<file path="src/rtl/bk_pkg.sv">
// ----------------------------------------------------------------------------
// bk_pkg -- shared types and constants for the Brent-Kung subtractor pipeline.
//
// Contents:
//   BK_WIDTH  default operand width
//   gp_t      generate/propagate pair carried through the prefix tree
//   s1_bit_t  per-bit payload held in pipeline stage S1
//             (group g/p after the up-sweep plus the bit's half-sum)
// ----------------------------------------------------------------------------
package bk_pkg;

    localparam int BK_WIDTH = 12;

    typedef struct packed {
        logic g;
        logic p;
    } gp_t;

    typedef struct packed {
        gp_t  gp;   // group pair after the up-sweep levels
        logic hs;   // half-sum a ^ ~b, XORed with the carry in S2
    } s1_bit_t;

endpackage

</file>
<file path="src/rtl/bk_gp_node.sv">
// ----------------------------------------------------------------------------
// bk_gp_node -- one parallel-prefix combine node.
//
//   g_o = gh_i | (ph_i & gl_i)
//   p_o = ph_i & pl_i
//
// Ports:
//   gh_i, ph_i  generate/propagate of the more significant (high) group
//   gl_i, pl_i  generate/propagate of the less significant (low) group
//   g_o,  p_o   combined group generate/propagate
// ----------------------------------------------------------------------------
module bk_gp_node (
    input  logic gh_i,
    input  logic ph_i,
    input  logic gl_i,
    input  logic pl_i,
    output logic g_o,
    output logic p_o
);

    assign g_o = gh_i | (ph_i & gl_i);
    assign p_o = ph_i & pl_i;

endmodule

</file>
<file path="src/rtl/bk_sub_pipe.sv">
// ----------------------------------------------------------------------------
// bk_sub_pipe -- two-stage pipelined subtractor, diff = a - b - bin, built as
// a + ~b + ~bin on a Brent-Kung parallel-prefix carry tree.
//
//   S1 registers the group g/p pairs after the up-sweep (reduction) levels.
//   S2 registers diff/bout (and ovf) after the down-sweep and the sum XOR.
//   Valid/ready handshake on both sides; 2-cycle latency, 1 beat per cycle.
//
// Parameters:
//   WIDTH      operand width in bits (>= 2, any value, not only powers of 2)
//
// Ports:
//   clk        clock, rising edge
//   rst_n      asynchronous active-low reset
//   in_valid   operand beat valid
//   in_ready   block accepts an operand beat (combinational)
//   a, b, bin  minuend, subtrahend, borrow-in
//   out_valid  result beat valid
//   out_ready  downstream accepts a result
//   diff       a - b - bin modulo 2^WIDTH
//   bout       borrow-out, 1 when a < b + bin (unsigned)
//   ovf        signed overflow, present only when BK_SUB_OVF_EN is defined
// ----------------------------------------------------------------------------
module bk_sub_pipe
    import bk_pkg::*;
#(
    parameter int WIDTH = BK_WIDTH
) (
    input  logic             clk,
    input  logic             rst_n,
    input  logic             in_valid,
    output logic             in_ready,
    input  logic [WIDTH-1:0] a,
    input  logic [WIDTH-1:0] b,
    input  logic             bin,
    output logic             out_valid,
    input  logic             out_ready,
    output logic [WIDTH-1:0] diff,
    output logic             bout
`ifdef BK_SUB_OVF_EN
    ,
    output logic             ovf
`endif
);

    localparam int LVLS = $clog2(WIDTH);

    // ------------------------------------------------------------------
    // Bit-level generate/propagate of a + ~b, carry-in = ~bin
    // ------------------------------------------------------------------
    logic cin;
    gp_t  [WIDTH-1:0] base;

    assign cin = ~bin;

    always_comb begin
        for (int i = 0; i < WIDTH; i++) begin
            base[i].g = a[i] & ~b[i];
            base[i].p = a[i] ^ ~b[i];
        end
    end

    // ------------------------------------------------------------------
    // Up-sweep. Row 0 folds the carry-in into bit 0, so every later group
    // generate G[i:0] is directly the carry out of bit i. Row l combines
    // nodes whose index+1 is a multiple of 2^l with the node 2^(l-1) below.
    // ------------------------------------------------------------------
    for (genvar l = 0; l <= LVLS; l++) begin : g_up
        gp_t [WIDTH-1:0] row;
        if (l == 0) begin : g_base
            for (genvar i = 0; i < WIDTH; i++) begin : g_col
                if (i == 0) begin : g_cin
                    bk_gp_node u_node (
                        .gh_i (base[0].g),
                        .ph_i (base[0].p),
                        .gl_i (cin),
                        .pl_i (1'b0),
                        .g_o  (row[0].g),
                        .p_o  (row[0].p)
                    );
                end else begin : g_pass
                    assign row[i] = base[i];
                end
            end
        end else begin : g_lvl
            localparam int SPAN = 1 << (l - 1);
            for (genvar i = 0; i < WIDTH; i++) begin : g_col
                if (((i + 1) % (2 * SPAN)) == 0) begin : g_node
                    bk_gp_node u_node (
                        .gh_i (g_up[l-1].row[i].g),
                        .ph_i (g_up[l-1].row[i].p),
                        .gl_i (g_up[l-1].row[i-SPAN].g),
                        .pl_i (g_up[l-1].row[i-SPAN].p),
                        .g_o  (row[i].g),
                        .p_o  (row[i].p)
                    );
                end else begin : g_pass
                    assign row[i] = g_up[l-1].row[i];
                end
            end
        end
    end

    // ------------------------------------------------------------------
    // Handshake
    // ------------------------------------------------------------------
    logic s1_valid_q;
    logic s2_valid_q;
    logic s2_adv;

    assign s2_adv   = ~s2_valid_q | out_ready;
    assign in_ready = ~s1_valid_q | s2_adv;

    // ------------------------------------------------------------------
    // Stage S1 registers
    // ------------------------------------------------------------------
    s1_bit_t [WIDTH-1:0] s1_d;
    s1_bit_t [WIDTH-1:0] s1_q;
    logic                s1_cin_q;

    always_comb begin
        for (int i = 0; i < WIDTH; i++) begin
            s1_d[i].gp = g_up[LVLS].row[i];
            s1_d[i].hs = base[i].p;
        end
    end

    // ------------------------------------------------------------------
    // Down-sweep. Row k uses span 2^(LVLS-1-k) and fills in the nodes that
    // sit halfway between the prefixes the up-sweep already completed.
    // ------------------------------------------------------------------
    for (genvar k = 0; k < LVLS; k++) begin : g_dn
        gp_t [WIDTH-1:0] row;
        if (k == 0) begin : g_base
            for (genvar i = 0; i < WIDTH; i++) begin : g_col
                assign row[i] = s1_q[i].gp;
            end
        end else begin : g_lvl
            localparam int SPAN = 1 << (LVLS - 1 - k);
            for (genvar i = 0; i < WIDTH; i++) begin : g_col
                if ((((i + 1) % (2 * SPAN)) == SPAN) && (i >= 2 * SPAN)) begin : g_node
                    bk_gp_node u_node (
                        .gh_i (g_dn[k-1].row[i].g),
                        .ph_i (g_dn[k-1].row[i].p),
                        .gl_i (g_dn[k-1].row[i-SPAN].g),
                        .pl_i (g_dn[k-1].row[i-SPAN].p),
                        .g_o  (row[i].g),
                        .p_o  (row[i].p)
                    );
                end else begin : g_pass
                    assign row[i] = g_dn[k-1].row[i];
                end
            end
        end
    end

    // ------------------------------------------------------------------
    // Sum XOR and flags. carry[i] is the carry into bit i; the last row's
    // group propagates are not needed once the carries are known.
    // ------------------------------------------------------------------
    logic [WIDTH-1:0] fin_g;
    logic [WIDTH-1:0] fin_p;
    logic [WIDTH-1:0] hs;
    logic [WIDTH-1:0] carry;
    logic             cout;
    logic [WIDTH-1:0] diff_d;
    logic             bout_d;
    logic             unused_p;

    always_comb begin
        for (int i = 0; i < WIDTH; i++) begin
            fin_g[i] = g_dn[LVLS-1].row[i].g;
            fin_p[i] = g_dn[LVLS-1].row[i].p;
            hs[i]    = s1_q[i].hs;
        end
    end

    assign unused_p = ^fin_p;
    assign carry    = {fin_g[WIDTH-2:0], s1_cin_q};
    assign cout     = fin_g[WIDTH-1];
    assign diff_d   = hs ^ carry;
    assign bout_d   = ~cout;

`ifdef BK_SUB_OVF_EN
    // Signed overflow: carry into the MSB differs from carry out of it.
    logic ovf_d;
    logic ovf_q;
    assign ovf_d = carry[WIDTH-1] ^ cout;
    assign ovf   = ovf_q;
`endif

    // ------------------------------------------------------------------
    // Pipeline registers
    // ------------------------------------------------------------------
    logic [WIDTH-1:0] diff_q;
    logic             bout_q;

    // NOTE: state uses non-blocking assignments so every register samples
    // the pre-edge values of the others, whatever the statement order.
    always_ff @(posedge clk or negedge rst_n) begin
        if (!rst_n) begin
            // NOTE: the datapath registers are reset along with the valid
            // bits so that diff/bout read 0, not X, until the first result.
            s1_valid_q <= 1'b0;
            s2_valid_q <= 1'b0;
            s1_q       <= '0;
            s1_cin_q   <= 1'b0;
            diff_q     <= '0;
            bout_q     <= 1'b0;
`ifdef BK_SUB_OVF_EN
            ovf_q      <= 1'b0;
`endif
        end else begin
            if (in_ready) begin
                s1_valid_q <= in_valid;
            end
            // Data loads only on a real beat; idle operands leave S1 alone.
            if (in_ready && in_valid) begin
                s1_q     <= s1_d;
                s1_cin_q <= cin;
            end
            if (s2_adv) begin
                s2_valid_q <= s1_valid_q;
            end
            if (s2_adv && s1_valid_q) begin
                diff_q <= diff_d;
                bout_q <= bout_d;
`ifdef BK_SUB_OVF_EN
                ovf_q  <= ovf_d;
`endif
            end
        end
    end

    assign out_valid = s2_valid_q;
    assign diff      = diff_q;
    assign bout      = bout_q;

endmodule

</file>
<file path="config.mk">
export PLATFORM = asap7
export DESIGN_NAME = bk_sub_pipe
export DESIGN_NICKNAME = d
export VERILOG_FILES = /design/src/rtl/bk_pkg.sv /design/src/rtl/bk_gp_node.sv /design/src/rtl/bk_sub_pipe.sv
export SDC_FILE = /design/constraint.sdc
export NUM_CORES = 1
export LEC_CHECK = 0
export BUFFER_PORTS_ARGS = -buffer_cell BUFx2_ASAP7_75t_R
export CAP_MARGIN = 20
export CELL_PAD_IN_SITES_DETAIL_PLACEMENT = 1
export CELL_PAD_IN_SITES_GLOBAL_PLACEMENT = 2
export CORE_MARGIN = 3
export CORE_UTILIZATION = 41
export CORNER = BC
export CTS_CLUSTER_DIAMETER = 8
export DETAILED_ROUTE_END_ITERATION = 8
export PLACE_DENSITY = 0.83
export RECOVER_POWER = 25
export SLEW_MARGIN = 5
export SYNTH_ARGS = -nofsm -noshare
export SYNTH_HDL_FRONTEND = slang
export SYNTH_HIERARCHICAL = 1
export SYNTH_MINIMUM_KEEP_SIZE = 0
export SYNTH_SLANG_ARGS = --single-unit
export TNS_END_PERCENT = 100
</file>
<file path="constraint.sdc">
# times in ps, capacitances in fF
create_clock -name clk -period 330 [get_ports clk]
set_input_delay 66 -clock clk [delete_from_list [all_inputs] [get_ports clk]]
set_output_delay 66 -clock clk [all_outputs]
set_load 10 [all_outputs]
</file>
==> impl_metrics.env, run 1 <==
export IMPL_cts_tree="built"
export IMPL_max_freq_ghz=4.34
export IMPL_grt_overflow_total=0
export IMPL_status="complete, no violations"
export IMPL_place_area_um2=41.5
export IMPL_ir_worst_vdd_mv=3.89
export IMPL_period_share_pct=69.8
export IMPL_cellPowerDensity_mw_per_mm2=15300
export IMPL_p_seq_share_pct=37.7
export IMPL_crit_path_start_kind="flop"
export IMPL_rsz0062_at_grt="false"
export IMPL_clock_latency_ps=40
export IMPL_worstMarginPinSlew_ps=150
export IMPL_hpwl_um=537
export IMPL_place_congestion=0.511
export IMPL_worstPathMaxFanout=16
export IMPL_vias_per_cell=5.42
export IMPL_fin_area_um2=42.2
export IMPL_finClkSkew_ps=3.59
export IMPL_drive_gt1_share_pct=46.3
export IMPL_cts_setup_buffers=0
export IMPL_initial_core_util_pct=43.4
export IMPL_wl_per_cell_um=1.68
export IMPL_pre_cts_ws_ps=114
export IMPL_portBuffers=43
export IMPL_combinationalPowerShare_pct=44.7
export IMPL_syn_to_final_growth_pct=17.6
export IMPL_n_antenna_cell=0
export IMPL_critPathTopFamily="buffers and inverters"
export IMPL_yosys_warnings=51
export IMPL_dp_cells=395
export IMPL_wl_um=677
export IMPL_drtIter0Drc=41
export IMPL_setup_violations=0
export IMPL_worstSetupEndpointType="output pin"
export IMPL_cap_violations=0
export IMPL_instances_no_fill=403
export IMPL_clockPowerShare_pct=17.6
export IMPL_clock_path_buffers=2
export IMPL_critPathSlowestCell="DFFASRHQNx1"
export IMPL_relSlewSlack_pct=53.0
export IMPL_grt_pass1_wl_um=1100
export IMPL_path_clk_slew_ps=28
export IMPL_drc=0
export IMPL_p_int_uw=402
export IMPL_arrival_ps=164
export IMPL_critical_path_class="reg -> out"
export IMPL_nets=365
export IMPL_setup_ws_ps=99.5
export IMPL_swShare_pct=37.8
export IMPL_die_w_um=15.4
export IMPL_maxSlewViolCount=0
export IMPL_hold_violations=0
export IMPL_switchingPower_uw=244
export IMPL_cp_cell_sequence="BUFx3, OR3x1, BUFx2"
export IMPL_fillers=601
export IMPL_syn_inst=254
export IMPL_totalPowerFinal_uw=647
export IMPL_fin_crit_ps=230
export IMPL_multi_input_area_um2=15.9
export IMPL_cts_buffers=5
export IMPL_ctsHoldBuffers=0
export IMPL_die_h_um=15.4
export IMPL_cts_root_buf="BUFx2"
export IMPL_cpPeakStageDelay_ps=48
export IMPL_p_leak_uw=0.0208
export IMPL_first_pass_iters=3
export IMPL_cts_htree_levels=2
export IMPL_numClockSinks=43
export IMPL_grt_pass1_vias=2234
export IMPL_dieArea_um2=236
export IMPL_coreArea_um2=82.8
export IMPL_cts_resized=0
export IMPL_finalSetupTns_ps=0
export IMPL_via_count=2186
export IMPL_seq_area_um2=16.3
export IMPL_rows=33
export IMPL_ioPinCount=44
export IMPL_drtAntennaViolNets=0
export IMPL_min_path_type="in -> reg"
export IMPL_required_ps=264
export IMPL_syn_area_per_cell_um2=0.141
export IMPL_grt_use_total_pct=3.64
export IMPL_grt_start_max_net_pins=44
export IMPL_syn_area_um2=35.9
export IMPL_crit_buf_inv=2
final timing paths:
| kind | slack [ps] | start | cells past startpoint | end |
|---|---|---|---|---|
| min | 36 | in_valid | 2 | s1_valid_q$_DFFE_PN0P_ |
| min in group asynchronous | 43 | rst_n | 1 | g_dn[0].row[21]$_DFFE_PN0P_ |
| min reg2reg | 50 | bout$_DFFE_PN0P_ | 2 | bout$_DFFE_PN0P_ |
| max | 100 | s1_valid_q$_DFFE_PN0P_ | 3 | in_ready |
| max in group asynchronous | 248 | rst_n | 1 | hs[2]$_DFFE_PN0P_ |
| max reg2reg | 132 | out_valid$_DFFE_PN0P_ | 3 | g_dn[0].row[22]$_DFFE_PN0P_ |
cell usage in the layout, fill, tap and decap left out:
master and instances:
DFFASRHQNx1 43, AO21x2 44, AND2x2 19, BUFx2 49
BUFx6f 1, NAND2x1 1, INVx1 48, OA31x2 1
OR3x1 13, XNOR2x2 19, AO21x1 3, OR2x2 1
NOR2x1 29, XOR2x2 5, BUFx3 1, OA21x2 14
BUFx8 2, AOI21x1 1, TIEHIx1 43
power by group through the flow:
stage / logic [uW] / registers [uW] / clock network (uW)
6_report: 289 / 244 / 114
5_1_grt: 304 / 247 / 121
3_5_place_dp: 293 / 249 / 0
4_1_cts: 294 / 244 / 116
2_1_floorplan: 249 / 246 / 0
3_3_place_gp: 291 / 249 / 0
layer usage:
metal  global-route usage, %  vias to the layer above  wire length, um
M7                         0                        -                0
M6                         0                        0                0
M5                      1.46                        0               34
M4                      2.01                       29               65
M3                      6.86                       76              311
M2                      7.51                     1183              265
M1                         -                      898                -
state kept, by name, summed over array words and instances, names as in the netlist:
name,flops
diff,12
hs,12
g_dn.row,11
carry,4
bout,1
out_valid,1
s1_cin_q,1
s1_valid_q,1
metrics by stage:
step                      utilization (%)  hold WS, ps
after detailed placement             50.1         48.9
final                                51.0         35.9
after CTS                            51.0         34.5
after global routing                 51.0         33.7
after floorplan                         -         47.2
after global placement               50.1         48.2
cell type report:
type	count	share of cell area, %
sequential	43	38.6
multi-input combinational	150	37.6
timing repair buffer	45	7.97
inverter	48	4.97
tap	66	4.56
tie	43	4.45
clock buffer	8	1.86
Power figures use the tool's default switching activity.
==> inputs of run 2 (changes only) <==
--- a/config.mk
+++ b/config.mk
@@ -10,11 +10,11 @@
 export CELL_PAD_IN_SITES_DETAIL_PLACEMENT = 1
 export CELL_PAD_IN_SITES_GLOBAL_PLACEMENT = 2
 export CORE_MARGIN = 3
-export CORE_UTILIZATION = 41
+export CORE_UTILIZATION = 35
 export CORNER = BC
 export CTS_CLUSTER_DIAMETER = 8
 export DETAILED_ROUTE_END_ITERATION = 8
-export PLACE_DENSITY = 0.83
+export PLACE_DENSITY = 0.75
 export RECOVER_POWER = 25
 export SLEW_MARGIN = 5
 export SYNTH_ARGS = -nofsm -noshare
==> constraint.sdc (replaced) <==
# times in ps, capacitances in fF
create_clock -name clk -period 200 [get_ports clk]
set_input_delay 40 -clock clk [delete_from_list [all_inputs] [get_ports clk]]
set_output_delay 40 -clock clk [all_outputs]
set_load 10 [all_outputs]
==> impl_metrics.env, run 2 (synthesis gave the netlist of run 1 again) <==
export IMPL_via_count=2221
export IMPL_clock_latency_ps=40
export IMPL_drc=0
export IMPL_finClkSkew_ps=3.95
export IMPL_cts_root_buf="BUFx2"
export IMPL_worstMarginPinSlew_ps=148
export IMPL_portBuffers=43
export IMPL_rows=36
export IMPL_worstSetupEndpointType="output pin"
export IMPL_hold_start="in_valid"
export IMPL_cts_buffers=5
export IMPL_path_clk_slew_ps=28
export IMPL_drtAntennaViolNets=0
export IMPL_initial_core_util_pct=36.6
export IMPL_fin_crit_ps=188
export IMPL_hold_violations=0
export IMPL_n_antenna_cell=0
export IMPL_cts_htree_levels=2
export IMPL_dieArea_um2=260
export IMPL_hpwl_um=545
export IMPL_min_path_type="in -> reg"
export IMPL_cap_violations=0
export IMPL_arrival_ps=148
export IMPL_grt_use_total_pct=3.37
export IMPL_die_h_um=16.1
export IMPL_r2r_slack_ps=31
export IMPL_first_pass_iters=4
export IMPL_nets=371
export IMPL_reg2reg_from="s1_valid_q$_DFFE_PN0P_"
export IMPL_grt_overflow_total=0
export IMPL_place_area_um2=41.9
export IMPL_cts_tree="built"
export IMPL_wl_per_cell_um=1.71
export IMPL_critical_path_class="reg -> out"
export IMPL_place_congestion=0.517
export IMPL_finalSetupTns_ps=0
export IMPL_relSlewSlack_pct=53.7
export IMPL_ioPinCount=44
export IMPL_coreArea_um2=98.2
export IMPL_crit_path_start_kind="flop"
export IMPL_layout_common_cells="48 x INVx1, 48 x BUFx2, 44 x AO21x2"
export IMPL_status="complete, no violations"
export IMPL_rsz0062_at_grt="false"
export IMPL_grt_pass1_vias=2324
export IMPL_drive_gt1_share_pct=47.1
export IMPL_setup_violations=0
export IMPL_r2r_cells=5
export IMPL_vias_per_cell=5.36
export IMPL_p_leak_uw=0.0211
export IMPL_clock_path_buffers=2
export IMPL_period_share_pct=93.8
export IMPL_syn_to_final_growth_pct=19.1
export IMPL_r2r_end="g_dn[0].row[17]$_DFFE_PN0P_"
export IMPL_cellPowerDensity_mw_per_mm2=24100
export IMPL_die_w_um=16.1
export IMPL_ctsHoldBuffers=0
export IMPL_whs_endpoint="s1_valid_q$_DFFE_PN0P_"
export IMPL_drtIter0Drc=53
export IMPL_dp_cells=404
export IMPL_maxSlewViolCount=0
export IMPL_grt_pass1_wl_um=1140
export IMPL_totalPowerFinal_uw=1030
export IMPL_max_freq_ghz=5.33
export IMPL_worstPathMaxFanout=4
export IMPL_whs_path_depth=2
export IMPL_instances_no_fill=414
export IMPL_ir_worst_vdd_mv=6.44
export IMPL_numClockSinks=43
export IMPL_required_ps=160
export IMPL_grt_start_max_net_pins=44
export IMPL_wl_um=707
export IMPL_fin_area_um2=42.8
-- run 2: cell count changes in the layout (fill, tap and decap cells not counted), sizes merged --
cell,delta
BUF,+4
INV,+1
-- run 2: area by class of cell --
type                            instances  area, um2
Fill cell                             651       55.4
Sequential cell                        43       16.3
Multi-Input combinational cell        150       15.9
Timing Repair Buffer                   51       4.02
Inverter                               48       2.10
Tap cell                               72       2.10
Tie cell                               43       1.88
Clock buffer                            6      0.437
Clock inverter                          1     0.0729
-- run 2: worst max-delay path by stage --
stage	startpoint	to
3_3_place_gp	b[0]	carry[8]$_DFFE_PN0P_
3_5_place_dp	b[0]	carry[8]$_DFFE_PN0P_
2_1_floorplan	s1_valid_q$_DFFE_PN0P_	in_ready
6_report	s1_valid_q$_DFFE_PN0P_	in_ready
5_1_grt	s1_valid_q$_DFFE_PN0P_	in_ready
4_1_cts	s1_valid_q$_DFFE_PN0P_	in_ready
-- run 2: metrics by stage --
stage,util (%),hold WS (ps),setup slack [ps]
final,43.6,10.0,12.4
after global routing,43.6,8.38,4.69
after CTS,43.4,8.80,3.01
after detailed placement,42.7,48.8,28.6
after global placement,42.7,48.6,29.5
after floorplan,-,23.1,36.0
-- run 2: repair_timing --
item / 4_1_cts / 5_1_grt
setup buffers: 1 / 2
gates resized for setup: 4 / 0
cloned: 0 / 0
setup endpoints to repair: 1 / 1
-- run 2: report_power, final --
part	switching [uW]	internal (uW)	total, uW
combinational	260	224	483
sequential	40.7	360	401
clock	102	43.2	146
total	403	627	1030
-- run 2: critical path, cell delays in order (launching register included) --
cell	delay, ps
DFFASRHQNx1	49
BUFx6f	17
OR3x1	20
BUFx3	21
-- run 2: layer usage --
layer | wire length [um] | part of all wire [%] | GRT usage (%)
M2 | 272 | 38 | 6.58
M3 | 315 | 45 | 6.14
M4 | 56 | 7.9 | 1.62
M5 | 63 | 8.9 | 2.30
M6 | 0 | 0 | 0
M7 | 0 | 0 | 0
==> inputs of run 3 (changes only) <==
--- a/config.mk
+++ b/config.mk
@@ -16,6 +16,7 @@
 export DETAILED_ROUTE_END_ITERATION = 8
 export PLACE_DENSITY = 0.75
 export RECOVER_POWER = 25
+export REMOVE_ABC_BUFFERS = 1
 export SLEW_MARGIN = 5
 export SYNTH_ARGS = -nofsm -noshare
 export SYNTH_HDL_FRONTEND = slang
==> impl_metrics.env, run 3 (synthesis gave the netlist of run 1 again) <==
export IMPL_status="complete, no violations"
export IMPL_clockPowerShare_pct=17.6
export IMPL_hold_ws_ps=9.39
export IMPL_setup_ws_ps=13.7
export IMPL_initial_core_util_pct=36.6
export IMPL_path_clk_slew_ps=28
export IMPL_crit_path_start_kind="flop"
export IMPL_hpwl_um=545
export IMPL_vias_per_cell=5.31
export IMPL_die_h_um=16.1
export IMPL_layout_common_cells="49 x BUFx2, 48 x INVx1, 44 x AO21x2"
export IMPL_period_share_pct=93.1
export IMPL_p_leak_uw=0.0209
export IMPL_post_route_util_pct=43.4
export IMPL_syn_to_final_growth_pct=18.5
export IMPL_cts_root_buf="BUFx2"
export IMPL_grt_start_max_net_pins=44
export IMPL_die_w_um=16.1
export IMPL_maxSlewViolCount=0
export IMPL_place_congestion=0.512
export IMPL_pre_cts_ws_ps=28.6
export IMPL_final_common_cell="BUFx2"
export IMPL_grt_use_total_pct=3.29
export IMPL_grt_pass1_vias=2282
export IMPL_coreArea_um2=98.2
export IMPL_rows=36
export IMPL_critical_path_class="reg -> out"
export IMPL_worstMarginPinSlew_ps=149
export IMPL_wl_m3_um=318
export IMPL_portBuffers=43
export IMPL_switchingPower_uw=402
export IMPL_relSlewSlack_pct=53.4
export IMPL_hold_violations=0
export IMPL_cts_tree="built"
export IMPL_swShare_pct=37.7
export IMPL_m2_length_um=258
export IMPL_fillers=653
export IMPL_max_freq_ghz=5.37
export IMPL_combinationalPowerShare_pct=44.8
export IMPL_cellPowerDensity_mw_per_mm2=25000
export IMPL_n_antenna_cell=0
export IMPL_p_int_uw=665
export IMPL_ctsHoldBuffers=0
export IMPL_cap_violations=0
export IMPL_ir_worst_vdd_mv=5.15
export IMPL_setup_violations=0
export IMPL_instances_no_fill=411
export IMPL_cts_resized=0
export IMPL_drtAntennaViolNets=0
export IMPL_clock_path_buffers=2
export IMPL_wl_per_cell_um=1.68
export IMPL_worstSetupEndpointType="output pin"
export IMPL_required_ps=160
export IMPL_min_path_type="in -> reg"
export IMPL_cts_htree_levels=2
export IMPL_fin_crit_ps=186
export IMPL_grt_overflow_total=0
export IMPL_rsz0062_at_grt="false"
export IMPL_cts_buffers=5
export IMPL_grt_pass1_wl_um=1110
export IMPL_dieArea_um2=260
export IMPL_first_pass_iters=2
export IMPL_finClkSkew_ps=3.86
export IMPL_drc=0
export IMPL_clock_latency_ps=40
export IMPL_p_seq_share_pct=37.6
export IMPL_nets=367
export IMPL_drtIter0Drc=29
export IMPL_arrival_ps=146
export IMPL_top_layer="M5"
export IMPL_drive_gt1_share_pct=46.6
export IMPL_wl_um=692
export IMPL_cts_setup_buffers=0
export IMPL_via_count=2182
export IMPL_dp_cells=403
export IMPL_worstPathMaxFanout=4
export IMPL_ioPinCount=44
export IMPL_wl_m4_um=54
export IMPL_numClockSinks=43
==> run 3: cell type report <==
cell class	count	area, um2	share of cell area (%)
sequential	43	16.3	38.3
inverter	48	2.10	4.93
tie	43	1.88	4.42
tap	72	2.10	4.93
timing repair buffer	47	3.54	8.32
clock buffer	8	0.787	1.85
multi-input combinational	150	15.9	37.3
==> run 3: path summary, 6_finish.rpt <==
kind                                            start                           to  slack (ps)  depth (start not counted)
min in group asynchronous                       rst_n  g_dn[0].row[21]$_DFFE_PN0P_          19                          1
worst max register to register   carry[8]$_DFFE_PN0P_         diff[11]$_DFFE_PN0P_          34                          6
worst max-delay path            out_valid$_DFFE_PN0P_                     in_ready          14                          2
worst min register to register       bout$_DFFE_PN0P_             bout$_DFFE_PN0P_          49                          2
max in group asynchronous                       rst_n  g_dn[0].row[17]$_DFFE_PN0P_         146                          1
worst min-delay path                         in_valid       s1_valid_q$_DFFE_PN0P_           9                          2
==> run 3: power by group through the flow <==
stage / clock (uW) / sequential [uW] / combinational (uW)
global route: 201 / 406 / 500
CTS: 191 / 403 / 485
finish: 187 / 401 / 478
global placement: 0 / 410 / 481
floorplan: 0 / 408 / 392
detailed placement: 0 / 411 / 484
==> run 3: metal layers <==
metal,up-vias,GRT usage [%]
M3,61,6.52
M6,0,0
M4,30,1.56
M1,902,-
M2,1189,5.99
M7,-,0
M5,0,2.04
==> run 3: per-stage QoR <==
stage	power, uW	area [um2]	TNS (ps)
2_1_floorplan	800	36.2	-504
3_3_place_gp	891	41.8	0
3_5_place_dp	894	41.8	0
4_1_cts	1080	42.6	0
5_1_grt	1110	42.6	0
6_report	1070	42.6	0
==> run 3: critical path, stage by stage (launching register included) <==
cell and delay, ps:
DFFASRHQNx1 55, OR3x1 24, BUFx2 25
